[config.mk]
export PLATFORM = asap7
export DESIGN_NAME = ps2_host_tx
export DESIGN_NICKNAME = d
export VERILOG_FILES = /design/src/rtl/ps2_host_tx.sv
export SDC_FILE = /design/constraint.sdc
export NUM_CORES = 1
export LEC_CHECK = 0
export ABC_AREA = 0
export BUFFER_PORTS_ARGS = -buffer_cell BUFx4_ASAP7_75t_R
export CAP_MARGIN = 20
export CORE_MARGIN = 0.75
export CORE_UTILIZATION = 66
export CORNER = BC
export CTS_CLUSTER_SIZE = 8
export DETAILED_ROUTE_END_ITERATION = 10
export HOLD_SLACK_MARGIN = 15.0
export PLACE_DENSITY_LB_ADDON = 0.1
export SLEW_MARGIN = 25
export SYNTH_ARGS = -nofsm -noshare
export SYNTH_HDL_FRONTEND = slang
export SYNTH_SLANG_ARGS = --single-unit
[constraint.sdc]
# times in ps, capacitances in fF
create_clock -name clk_sys -period 760 [get_ports clk_sys]
set_input_delay 38 -clock clk_sys [delete_from_list [all_inputs] [get_ports clk_sys]]
set_output_delay 38 -clock clk_sys [all_outputs]
set_load 3 [all_outputs]
[src/rtl/ps2_host_tx.sv]
// PS/2 host-to-device command transmitter: line synchronizers, glitch filters,
// inhibit / request-to-send handshake, 11-clock frame, acknowledge check and watchdog.
module ps2_host_tx #(
    parameter int FILT        = 8,
    parameter int INHIBIT_CYC = 9600,
    parameter int TIMEOUT_CYC = 1920000
) (
    input  logic       clk_sys,
    input  logic       reset_n,
    input  logic       ps2_clk_i,
    input  logic       ps2_dat_i,
    output logic       ps2_clk_oe,
    output logic       ps2_dat_oe,
    input  logic [7:0] tx_data,
    input  logic       tx_req,
    output logic       tx_busy,
    output logic       tx_done,
    output logic       tx_err
);

    localparam int FW = (FILT > 1) ? $clog2(FILT + 1) : 1;
    localparam int IW = (INHIBIT_CYC > 1) ? $clog2(INHIBIT_CYC + 1) : 1;
    localparam int WW = (TIMEOUT_CYC > 1) ? $clog2(TIMEOUT_CYC + 1) : 1;

    localparam logic [FW-1:0] FILT_LAST = FW'(FILT - 1);
    localparam logic [IW-1:0] INH_LAST  = IW'(INHIBIT_CYC - 1);
    localparam logic [WW-1:0] WD_LAST   = WW'(TIMEOUT_CYC - 1);
    localparam logic [WW-1:0] WD_MAX    = WW'(TIMEOUT_CYC);

    typedef enum logic [2:0] {
        IDLE      = 3'd0,
        INHIBIT   = 3'd1,
        RTS       = 3'd2,
        SHIFT     = 3'd3,
        ACK       = 3'd4,
        WAIT_IDLE = 3'd5
    } state_t;

    // Index 0 carries the clock line, index 1 the data line.
    logic [1:0]    sync1_q, sync2_q, filt_q;
    logic [FW-1:0] fcnt_q [2];
    logic          clk_dly_q;
    logic          fall;

    state_t        state_q, state_d;
    logic [7:0]    data_q, data_d;
    logic          par_q, par_d;
    logic [3:0]    bit_q, bit_d;
    logic [IW-1:0] inh_q, inh_d;
    logic [WW-1:0] wd_q, wd_d;
    logic          done_q, done_d;
    logic          err_q, err_d;
    logic          expire;

    // Frame position k: 0..7 data LSB first, 8 odd parity, 9 stop (always 1).
    function automatic logic frame_bit(input logic [7:0] d, input logic p, input logic [3:0] k);
        if (k < 4'd8)
            return d[k[2:0]];
        else if (k == 4'd8)
            return p;
        else
            return 1'b1;
    endfunction

    always_ff @(posedge clk_sys or negedge reset_n) begin
        if (!reset_n) begin
            sync1_q   <= 2'b11;
            sync2_q   <= 2'b11;
            filt_q    <= 2'b11;
            fcnt_q[0] <= '0;
            fcnt_q[1] <= '0;
            clk_dly_q <= 1'b1;
        end else begin
            sync1_q   <= {ps2_dat_i, ps2_clk_i};
            sync2_q   <= sync1_q;
            clk_dly_q <= filt_q[0];
            for (int i = 0; i < 2; i++) begin
                if (sync2_q[i] == filt_q[i]) begin
                    fcnt_q[i] <= '0;
                end else if (fcnt_q[i] == FILT_LAST) begin
                    filt_q[i] <= sync2_q[i];
                    fcnt_q[i] <= '0;
                end else begin
                    fcnt_q[i] <= fcnt_q[i] + 1'b1;
                end
            end
        end
    end

    assign fall = clk_dly_q & ~filt_q[0];

    always_ff @(posedge clk_sys or negedge reset_n) begin
        if (!reset_n) begin
            state_q <= IDLE;
            data_q  <= '0;
            par_q   <= 1'b0;
            bit_q   <= '0;
            inh_q   <= '0;
            wd_q    <= '0;
            done_q  <= 1'b0;
            err_q   <= 1'b0;
        end else begin
            state_q <= state_d;
            data_q  <= data_d;
            par_q   <= par_d;
            bit_q   <= bit_d;
            inh_q   <= inh_d;
            wd_q    <= wd_d;
            done_q  <= done_d;
            err_q   <= err_d;
        end
    end

    always_comb begin
        state_d = state_q;
        data_d  = data_q;
        par_d   = par_q;
        bit_d   = bit_q;
        inh_d   = inh_q;
        done_d  = 1'b0;
        err_d   = 1'b0;
        wd_d    = wd_q;
        if (state_q != IDLE && wd_q != WD_MAX)
            wd_d = wd_q + 1'b1;
        expire = (state_q != IDLE) && (wd_q == WD_LAST);

        case (state_q)
            IDLE: begin
                if (tx_req) begin
                    data_d  = tx_data;
                    par_d   = ~^tx_data;
                    wd_d    = '0;
                    inh_d   = '0;
                    bit_d   = '0;
                    state_d = INHIBIT;
                end
            end
            INHIBIT: begin
                if (inh_q == INH_LAST)
                    state_d = RTS;
                else
                    inh_d = inh_q + 1'b1;
            end
            RTS: begin
                if (fall) begin
                    bit_d   = '0;
                    state_d = SHIFT;
                end
            end
            SHIFT: begin
                // The edge that moves past parity presents the stop bit from ACK.
                if (fall) begin
                    if (bit_q == 4'd8) begin
                        bit_d   = 4'd9;
                        state_d = ACK;
                    end else begin
                        bit_d = bit_q + 1'b1;
                    end
                end
            end
            ACK: begin
                if (fall) begin
                    done_d  = ~filt_q[1];
                    err_d   = filt_q[1];
                    state_d = WAIT_IDLE;
                end
            end
            WAIT_IDLE: begin
                if (filt_q == 2'b11)
                    state_d = IDLE;
            end
            default: state_d = IDLE;
        endcase

        // Watchdog expiry overrides anything the line activity asked for this cycle.
        if (expire) begin
            state_d = IDLE;
            bit_d   = '0;
            done_d  = 1'b0;
            err_d   = (state_q != WAIT_IDLE);
        end
    end

    assign ps2_clk_oe = (state_q == INHIBIT);
    assign ps2_dat_oe = (state_q == RTS) ||
                        ((state_q == SHIFT) && !frame_bit(data_q, par_q, bit_q));
    assign tx_busy    = (state_q != IDLE);
    assign tx_done    = done_q;
    assign tx_err     = err_q;

endmodule

# --- After elaboration in Yosys (flattened, before gate mapping) ---
# Cells that the tools add are included.
classes:
  addsub: 5
  n_eq_ne: 24
  mux: 35
  n_reduce_logical: 16
  bitwise_logic: 5
  n_lt_le_gt_ge: 2
op_table:
  columns: ["op", "n"]
  rows:
  - ["2-to-1 mux 21 bit", 3]
  - ["2-to-1 mux 4 bit", 9]
  - ["2-to-1 mux 14 bit", 2]
  - ["case mux 14 bit (2 select lines)", 1]
  - ["2-to-1 mux 3 bit", 8]
  - ["adder 21 x 1 -> 21 bit (second input constant)", 1]
  - ["== test 21 bit (second input constant)", 1]
  - ["inequality test 21 bit (second input constant)", 1]
  - ["inequality test 3 bit (second input constant)", 7]
  - ["case mux 3 bit (6 select lines)", 1]
  - ["adder 14 x 1 -> 14 bit (second input constant)", 1]
  - ["== test 14 bit (second input constant)", 1]
  - ["adder 4 x 1 -> 4 bit (second input constant)", 3]
  - ["case mux 4 bit (3 select lines)", 1]
  - ["2-to-1 mux 1 bit", 9]
  - ["== test 4 x 3 -> 1 bit (second input constant)", 2]
  - ["XNOR reduction 8 bit", 1]
  - ["AND reduction 7 bit", 1]
  - ["== test 3 x 2 -> 1 bit (second input constant)", 2]
  - ["== test 3 bit (second input constant)", 2]
  - ["AND reduction 2 bit", 3]
  - ["== test 4 bit (second input constant)", 1]
  - ["less-than comparator 3 x 4 -> 1 bit (second input constant)", 1]
  - ["less-than comparator 4 bit (second input constant)", 1]
  - ["other kinds (17)", 24]
word_totals:
  reg_bits: 68
  output_inout_bits: 5
  inputBits: 13
  elab_cells: 102

# --- Longest topological paths before layout ---
# Gate-level depths: netlist of run 1.
logic_depth:
  depth_word: 6
  mapped_depth: 8
  ltp_nobuf: 7

# --- Worst setup path before layout of run 1 ---
# OpenSTA, ideal clock, no wires.
synth_timing:
  path_type: "reg2reg"
  from: "register inh_q[0]"
  to: "register inh_q[13]"
  period_less_slack_ps: 256.6
  setup_ps: 14.6
  path_buffers: 0
  path_stages_with_launch: 8
  t_arrival_ps: 241.9
  slack_ps: 503.4
  required_ps: 745.4
  path_cell_list: "DFFASRHQNx1 OR5x1 OR5x1 OR3x1 OR2x2 OR3x1 XOR2x2 AND2x2"
synth_between:
  elab_chain_cells: 3
  elab_cells_between_ends: 6
  cone_classes: "1 x add/sub; 2 x eq/ne; 2 x mux; 1 x reduce/logical"
synth_rtl:
  columns: ["item", "line", "text"]
  rows:
  - ["from (decl)", "49", "logic [IW-1:0] inh_q, inh_d;"]
  - ["from (signal assigned)", "107", "inh_q <= inh_d;"]
  - ["adder 14 x 1 -> 14 bit / == test 14 bit (equally long branches)", "142, 139", null]
  - ["2-to-1 mux 14 bit / inequality test 2 bit (equally long branches)", null, null]
  - ["case mux 14 bit (2 select lines) / AND reduction 3 bit (equally long branches)", null, null]
# Several ways; a longest one is shown, not always the timed one. The select of a mux whose other input is x is not followed.
# A chain may end at the register's enable or synchronous reset.

# --- Final worst setup path of run 1 ---
layout_timing:
  from: "register state_q[1]"
  to: "register inh_q[4]"
layout_between:
  elab_chain_cells: 3
  elab_cells_between_ends: 7
  cone_classes: "3 x eq/ne; 1 x mux; 3 x reduce/logical"
layout_rtl:
  columns: ["item", "line", "text"]
  rows:
  - ["from (decl)", "45", "state_t state_q, state_d;"]
  - ["from (signal assigned)", "103", "state_q <= state_d;"]
  - ["== test 3 x 1 -> 1 bit / zero test 3 bit (equally long branches)", "127", "case (state_q)"]
  - ["inequality test 2 bit (no source line) / nonzero test 2 bit (equally long branches)", null, null]
  - ["AND reduction 3 bit (no source line)", null, null]
# Several ways; a longest one is shown, not always the timed one.

==> results of run 1 <==
-- cells in the final DEF, fill, tap and decap left out --
master	Yosys	final
DFFASRHQNx1	68	68
TIEHIx1	1	68
INVx1	28	28
AND3x1	27	27
OAI21x1	24	24
BUFx2	14	23
AO21x1	22	22
OR3x1	20	20
AND2x2	20	20
NAND2x1	17	17
BUFx4	0	17
XOR2x2	15	15
NOR2x1	13	13
AOI21x1	11	11
OA211x2	10	10
OR4x1	9	9
OR2x2	8	8
XNOR2x2	8	8
OR5x1	7	7
AND4x1	5	5
OA21x2	4	4
BUFx12	0	4
AND5x1	2	2
OR4x2	2	2
AO21x2	2	2
AND3x4	1	1
AO32x1	1	1
AO221x1	1	1
NAND3x1	1	1
MAJx2	1	1
AO22x2	1	1
INVx4	0	1
BUFx8	0	1
-- area by class of cell --
type | instances | area (µm²)
flip-flops and latches | 68 | 25.8
multi-input cells | 232 | 24.3
fillers | 365 | 16.3
tie cells | 68 | 2.97
repair buffers | 30 | 2.68
well taps | 64 | 1.87
clock buffers | 15 | 1.84
inverters | 28 | 1.22
clock inverters | 1 | 0.0875
-- logic make-up (layout without fill, tap and decap cells) --
family	Yosys count	in the layout	share of synthesized area, %
xor gates and xnor gates	23	23	7.03
other	1	68	0.0833
and+or+nand+nor	132	132	23.4
DFF	68	68	49.1
buffers and inverters	43	74	4.56
adders and majority gates	1	1	0.250
AOI/OAI and AO/OA	76	76	15.6
-- state kept, by name (all words and copies together) (netlist names), 2 cells and up --
name	flops
wd_q	21
inh_q	14
data_q	8
fcnt_q	8
bit_q	4
state_q	3
filt_q	2
sync1_q	2
sync2_q	2
-- per-stage QoR --
stage | setup slack, ps | utilization (%)
6_report | 465 | 78.9
5_1_grt | 463 | 78.9
4_1_cts | 472 | 78.6
3_5_place_dp | 479 | 75.2
3_3_place_gp | 484 | 75.2
2_1_floorplan | 503 | -
-- worst max-delay path, delay by kind of cell (launching register included) --
| family | cells | cell delay [ps] |
|---|---|---|
| simple gates | 3 | 135 |
| flops | 1 | 75 |
| compound gates | 1 | 26 |
| xor+xnor | 1 | 25 |
-- metal layers --
layer / vias to the layer above / track usage (%) / part of all wire, %
M3: 218 / 19.4 / 53
M5: 0 / 2.08 / 1.6
M1: 1309 / - / -
M7: - / 0 / 0
M2: 1930 / 22.5 / 36
M4: 22 / 3.44 / 9.7
M6: 0 / 0 / 0
-- path summary, 6_finish.rpt --
kind | from | end | slack (ps) | cells past startpoint
max | state_q[1] | inh_q[4] | 465 | 5
min | reset_n | data_q[0] | 15 | 2
max reg2reg | state_q[1] | inh_q[4] | 465 | 5
min reg2reg | sync1_q[1] | sync2_q[1] | 30 | 1
max in group asynchronous | reset_n | filt_q[0] | 679 | 2
min in group clk_sys | tx_data[1] | data_q[1] | 18 | 3
-- where the power goes --
group	switching, µW	leakage, µW	internal, µW
logic	96.0	0.0195	97.5
registers	37.7	0.00719	137
clock network	48.1	0.00157	59.5
-- what timing repair did --
item / CTS / global route
hold buffers: 10 / 3
endpoints found under the hold margin: 13 / 3
resized for setup: 0 / 0
==> results.py, run 1 <==
metrics = {
    "global_routing": {
        "grt_max_degree": 69,
        "gr-total-overflow": 0,
        "grt_pass1_vias": 3083,
        "grt_pass1_wl_um": 1390,
        "track_usage_pct": 9.65,
    },
    "synthesis": {
        "netlist_area_um2": 52.5,
        "synth.avg_cell_area_um2": 0.153,
        "synth_top_cell_area_share_pct": 49.1,
        "synth_common_cells": "68 x DFFASRHQNx1, 28 x INVx1, 27 x AND3x1, 24 x OAI21x1, 22 x AO21x1",
        "netlist_instances": 344,
        "synth.most_common_cell": "DFFASRHQNx1",
        "yosysTopAreaCell": "DFFASRHQNx1",
        "synth_area_leaders": "DFFASRHQNx1 49%, OAI21x1 5.3%, XOR2x2 4.6%",
        "synth_top_flop_cell": "DFFASRHQNx1",
        "synthArstFlopShare_pct": 100,
        "yosysSeqAreaShare_pct": 49.1,
        "synth_seq_cells": 68,
        "yosysUniqueCellTypes": 30,
        "ys_warn_count": 1,
    },
    "clocking": {
        "cts_setup_buffers": 0,
        "clock-root-buffer": "BUFx2",
        "path_clk_slew_ps": 25,
        "cts_tree": "built",
        "htreeDepth": 3,
        "insertion_delay_ps": 46,
        "clock_sinks": 68,
        "cts_buffers": 9,
        "clockBufferDepth": 2,
    },
    "timing": {
        "worstMarginPinSlew_ps": 211,
        "max_slew_margin_pct": 34.1,
        "setup_viol": 0,
        "fmaxAchievable_mhz": 3390,
        "hold_viol_final": 0,
        "fin_hold_ws_ps": 15.3,
        "rsz0062_at_grt": "no",
        "fin_skew_ps": 3.62,
        "min_period_ps": 295,
        "finalCritPeriodShare_pct": 38.9,
        "totalNegativeSetupSlack_ps": 0,
        "slew_viol_final": 0,
    },
    "pwr": {
        "power.density_mw_per_mm2": 7830,
        "peakVddDrop_mv": 2.36,
        "p_leak_uw": 0.0282,
        "finalPower_uw": 476,
    },
    "cells_and_area": {
        "stdcell_count": 506,
        "final_nets": 450,
        "design_area_um2": 60.7,
        "area_growth_pct": 15.7,
        "layout-drive-gt1-share_pct": 26.7,
        "diodes": 0,
    },
    "floorplanning": {
        "ios": 18,
        "die_x_um": 10.4,
        "dieArea_um2": 109,
        "initial_utilization_pct": 68.2,
        "die_height_um": 10.4,
        "core_area_um2": 77.0,
        "rows": 32,
    },
    "routing": {
        "dr.pass1.iters": 4,
        "drc": 0,
        "ant_nets": 0,
        "drt-initial-drc-count": 131,
        "vias": 3479,
        "vias_per_cell": 6.88,
        "m2_length_um": 293,
        "wire_per_inst_um": 1.62,
        "totalWireLength_um": 821,
        "wl_m3_um": 433,
        "wl_m4_um": 80,
    },
    "placed_design": {
        "dpl-instance-area_um2": 57.9,
        "port_buffers": 17,
        "dpl.hpwl_um": 555,
        "gp_congestion": 0.532,
        "dp_cells": 477,
    },
    "setup_path": {
        "cp_max_fo": 39,
        "path_class": "flip-flop to flip-flop",
        "crit_arrival_ps": 328,
        "startpoint_type": "flip-flop",
        "crit_chain": "AND3x4 > NAND2x1 > AO21x1 > XOR2x2 > AND2x2",
        "critPathMaxStageDelay_ps": 82,
        "crit_path_end_kind": "flip-flop",
        "cp_slowest_cell": "NAND2x1",
        "crit_required_ps": 793,
    },
    "flow_run": {
        "maxCapViolations": 0,
    },
    "min_path": {
        "hold_path.class": "input port to async pin",
    },
    "outcome": {
        "status": "completed",
    },
}
(Power assumes the default switching activity.)
==> inputs of run 2 (changes only) <==
--- a/config.mk
+++ b/config.mk
@@ -5,11 +5,11 @@
 export SDC_FILE = /design/constraint.sdc
 export NUM_CORES = 1
 export LEC_CHECK = 0
-export ABC_AREA = 0
+export ABC_AREA = 1
 export BUFFER_PORTS_ARGS = -buffer_cell BUFx4_ASAP7_75t_R
 export CAP_MARGIN = 20
 export CORE_MARGIN = 0.75
-export CORE_UTILIZATION = 66
+export CORE_UTILIZATION = 56
 export CORNER = BC
 export CTS_CLUSTER_SIZE = 8
 export DETAILED_ROUTE_END_ITERATION = 10
==> constraint.sdc (replaced) <==
# times in ps, capacitances in fF
create_clock -name clk_sys -period 270 [get_ports clk_sys]
set_input_delay 13.5 -clock clk_sys [delete_from_list [all_inputs] [get_ports clk_sys]]
set_output_delay 13.5 -clock clk_sys [all_outputs]
set_load 3 [all_outputs]
==> run 2 against run 1 <==
Effect of this change:
- via count increased by 23%
- cell area up 20%
- clock-buffer cell count is 4 lower
- sequential share of layout area decreased by 7.1 points
- fmax increased by 22%
- utilization shrank 11 points
- worst setup slack got worse by 440 ps
- first-iteration DRC count is 40% lower
==> results.py, run 2 <==
metrics = {
    "outcome": {
        "status": "completed",
    },
    "cells_and_area": {
        "largest_register": "wd_q",
        "diodes": 0,
        "stdcell_count": 670,
        "largest_reg_flops": 21,
        "layout-drive-gt1-share_pct": 24.7,
        "largestRegisters": "wd_q: 21 flops, inh_q: 14 flops",
        "layout_common_cells": "68 x DFFASRHQNx1, 68 x TIEHIx1, 62 x INVx1, 56 x NOR2x1, 54 x BUFx2",
        "design_area_um2": 72.8,
        "final_nets": 603,
        "area_growth_pct": 17.9,
    },
    "placed_design": {
        "dp_slack_ps": 34.0,
        "dpl-instance-area_um2": 68.2,
        "dp_cells": 609,
        "port_buffers": 17,
        "dpl.hpwl_um": 763,
        "gp_congestion": 0.554,
    },
    "synthesis": {
        "synth_top_cell_area_share_pct": 41.7,
        "ys_warn_count": 1,
        "synth_top_flop_cell": "DFFASRHQNx1",
        "synth_common_cells": "68 x DFFASRHQNx1, 62 x INVx1, 56 x NOR2x1, 41 x NAND2x1, 40 x AO21x1",
        "synth.most_common_cell": "DFFASRHQNx1",
        "yosysSeqAreaShare_pct": 41.7,
        "yosysTopAreaCell": "DFFASRHQNx1",
        "netlist_instances": 453,
        "netlist_area_um2": 61.8,
        "synth_seq_cells": 68,
        "synth_area_leaders": "DFFASRHQNx1 42%, NOR2x1 7.9%, NAND2x1 5.8%",
        "synth.avg_cell_area_um2": 0.136,
        "synthArstFlopShare_pct": 100,
        "yosysUniqueCellTypes": 37,
    },
    "floorplanning": {
        "core_area_um2": 107,
        "die_x_um": 12.0,
        "die_height_um": 12.0,
        "rows": 38,
        "initial_utilization_pct": 57.5,
        "ios": 18,
        "dieArea_um2": 144,
    },
    "timing": {
        "rsz0062_at_grt": "no",
        "fmaxAchievable_mhz": 4130,
        "slew_viol_final": 0,
        "max_slew_margin_pct": 35.6,
        "fin_skew_ps": 4.44,
        "fin_ws_ps": 28.1,
        "hold_viol_final": 0,
        "worstMarginPinSlew_ps": 206,
        "totalNegativeSetupSlack_ps": 0,
        "setup_viol": 0,
        "min_period_ps": 242,
        "finalCritPeriodShare_pct": 89.6,
    },
    "setup_path": {
        "crit_family": "simple AND/OR/NAND/NOR gates",
        "cp.depth": 10,
        "crit_path_end_kind": "flip-flop",
        "cp_max_fo": 7,
        "critPathMaxStageDelay_ps": 60,
        "crit_arrival_ps": 278,
        "cp_slowest_cell": "DFFASRHQNx1",
        "reg2reg_slack_ps": 28,
        "startpoint_type": "flip-flop",
        "crit_buf_inv": 3,
        "crit_chain": "INVx1 > AND3x1 > INVx1 > NOR2x1 > NOR2x1 > NAND2x1 > OAI21x1 > INVx2 > OAI21x1 > NAND2x1",
        "reg2reg_depth": 10,
        "crit_required_ps": 306,
        "path_class": "flip-flop to flip-flop",
        "r2r-start": "state_q[1]",
        "rr_endpoint": "state_q[2]",
    },
    "global_routing": {
        "track_usage_pct": 9.66,
        "gr-total-overflow": 0,
        "grt_pass1_wl_um": 1860,
        "grt_pass1_vias": 4152,
        "grt_max_degree": 62,
    },
    "pwr": {
        "power_frac_clock_pct": 14.1,
        "p_leak_uw": 0.0349,
        "internal_power_uw": 808,
        "seqPwrFrac_pct": 32.3,
        "p_sw_uw": 694,
        "swShare_pct": 46.2,
        "power.density_mw_per_mm2": 20600,
        "comb_power_share_pct": 53.6,
        "peakVddDrop_mv": 7.74,
    },
    "clocking": {
        "cts_tree": "built",
        "cts_buffers": 9,
        "path_clk_slew_ps": 25,
        "clock_sinks": 68,
        "clock-root-buffer": "BUFx2",
        "htreeDepth": 3,
        "insertion_delay_ps": 47,
        "cts_resized": 0,
        "clockBufferDepth": 2,
    },
    "min_path": {
        "hold_path.class": "input port to flip-flop",
        "min_path_cells": 5,
        "min_to": "data_q[5]",
        "hp-start": "tx_data[5]",
    },
    "routing": {
        "drt-initial-drc-count": 79,
        "dr.pass1.iters": 2,
        "totalWireLength_um": 1060,
        "drc": 0,
        "vias": 4286,
        "ant_nets": 0,
        "wire_per_inst_um": 1.59,
        "vias_per_cell": 6.40,
    },
    "flow_run": {
        "maxCapViolations": 0,
    },
}
[run 2: cell types whose count changed in the layout (fill, tap and decap cells not counted), moves of 18 or more]
cell	change
NOR2x1	+43
INVx1	+34
BUFx2	+31
NAND2x1	+24
OR3x1	-20
AO21x1	+18
[run 2: routing by layer]
| metal | global-route usage (%) | wire [µm] |
|---|---|---|
| M2 | 22.9 | 423 |
| M3 | 19.8 | 545 |
| M4 | 1.77 | 73 |
| M5 | 2.93 | 20 |
| M6 | 0 | 0 |
| M7 | 0 | 0 |
[run 2: how the worst max path moves through the flow]
stage,from,end,slack [ps]
2_1_floorplan,state_q[1],state_q[0],52
3_3_place_gp,state_q[1],state_q[0],38
3_5_place_dp,state_q[1],state_q[0],34
4_1_cts,bit_q[0],ps2_dat_oe,8
5_1_grt,bit_q[0],ps2_dat_oe,16
6_report,state_q[1],state_q[2],28
[run 2: power groups by stage]
| stage | clock [µW] | combinational, µW | sequential (µW) |
|---|---|---|---|
| 3_3_place_gp | 0 | 749 | 498 |
| 4_1_cts | 215 | 796 | 490 |
| 5_1_grt | 228 | 846 | 493 |
| 2_1_floorplan | 0 | 678 | 484 |
| 3_5_place_dp | 0 | 755 | 498 |
| 6_report | 212 | 805 | 486 |
[run 2: layout make-up]
class                   count  area [µm²]
tie cells                  68        2.97
fillers                   555        34.6
flip-flops and latches     68        25.8
well taps                  76        2.22
multi-input cells         307        32.0
clock buffers              11       0.904
repair buffers             68        5.55
inverters                  68        3.15
clock inverters             4       0.306
[run 2: worst min-delay path, delay by kind of cell]
kind | cells | cell delay (ps)
buffers and inverters | 4 | 53
AO/OA/AOI/OAI | 1 | 14
[run 2: kinds of logic (layout without fill, tap and decap cells)]
| logic type | count (synthesis) | count (layout) | share of synthesized area [%] |
|---|---|---|---|
| buffers and inverters | 77 | 151 | 6.49 |
| AO/OA/AOI/OAI | 105 | 105 | 18.1 |
| AND/OR/NAND/NOR | 184 | 184 | 28.9 |
| other | 1 | 68 | 0.0708 |
| flip-flops | 68 | 68 | 41.7 |
| XOR/XNOR | 18 | 18 | 4.67 |
[run 2: what timing repair did]
item	in CTS	in global routing
endpoints found under the hold margin	79	2
setup buffers	0	2
setup endpoints to repair	0	1
hold buffers	43	1
[run 2: stage by stage]
| step | hold slack, ps | utilization, % | total power, µW |
|---|---|---|---|
| 2_1_floorplan | -12.3 | - | 1160 |
| 3_3_place_gp | 19.8 | 63.5 | 1250 |
| 3_5_place_dp | 19.8 | 63.5 | 1250 |
| 4_1_cts | 15.3 | 67.5 | 1500 |
| 5_1_grt | 16.1 | 67.8 | 1570 |
| 6_report | 19.5 | 67.8 | 1500 |
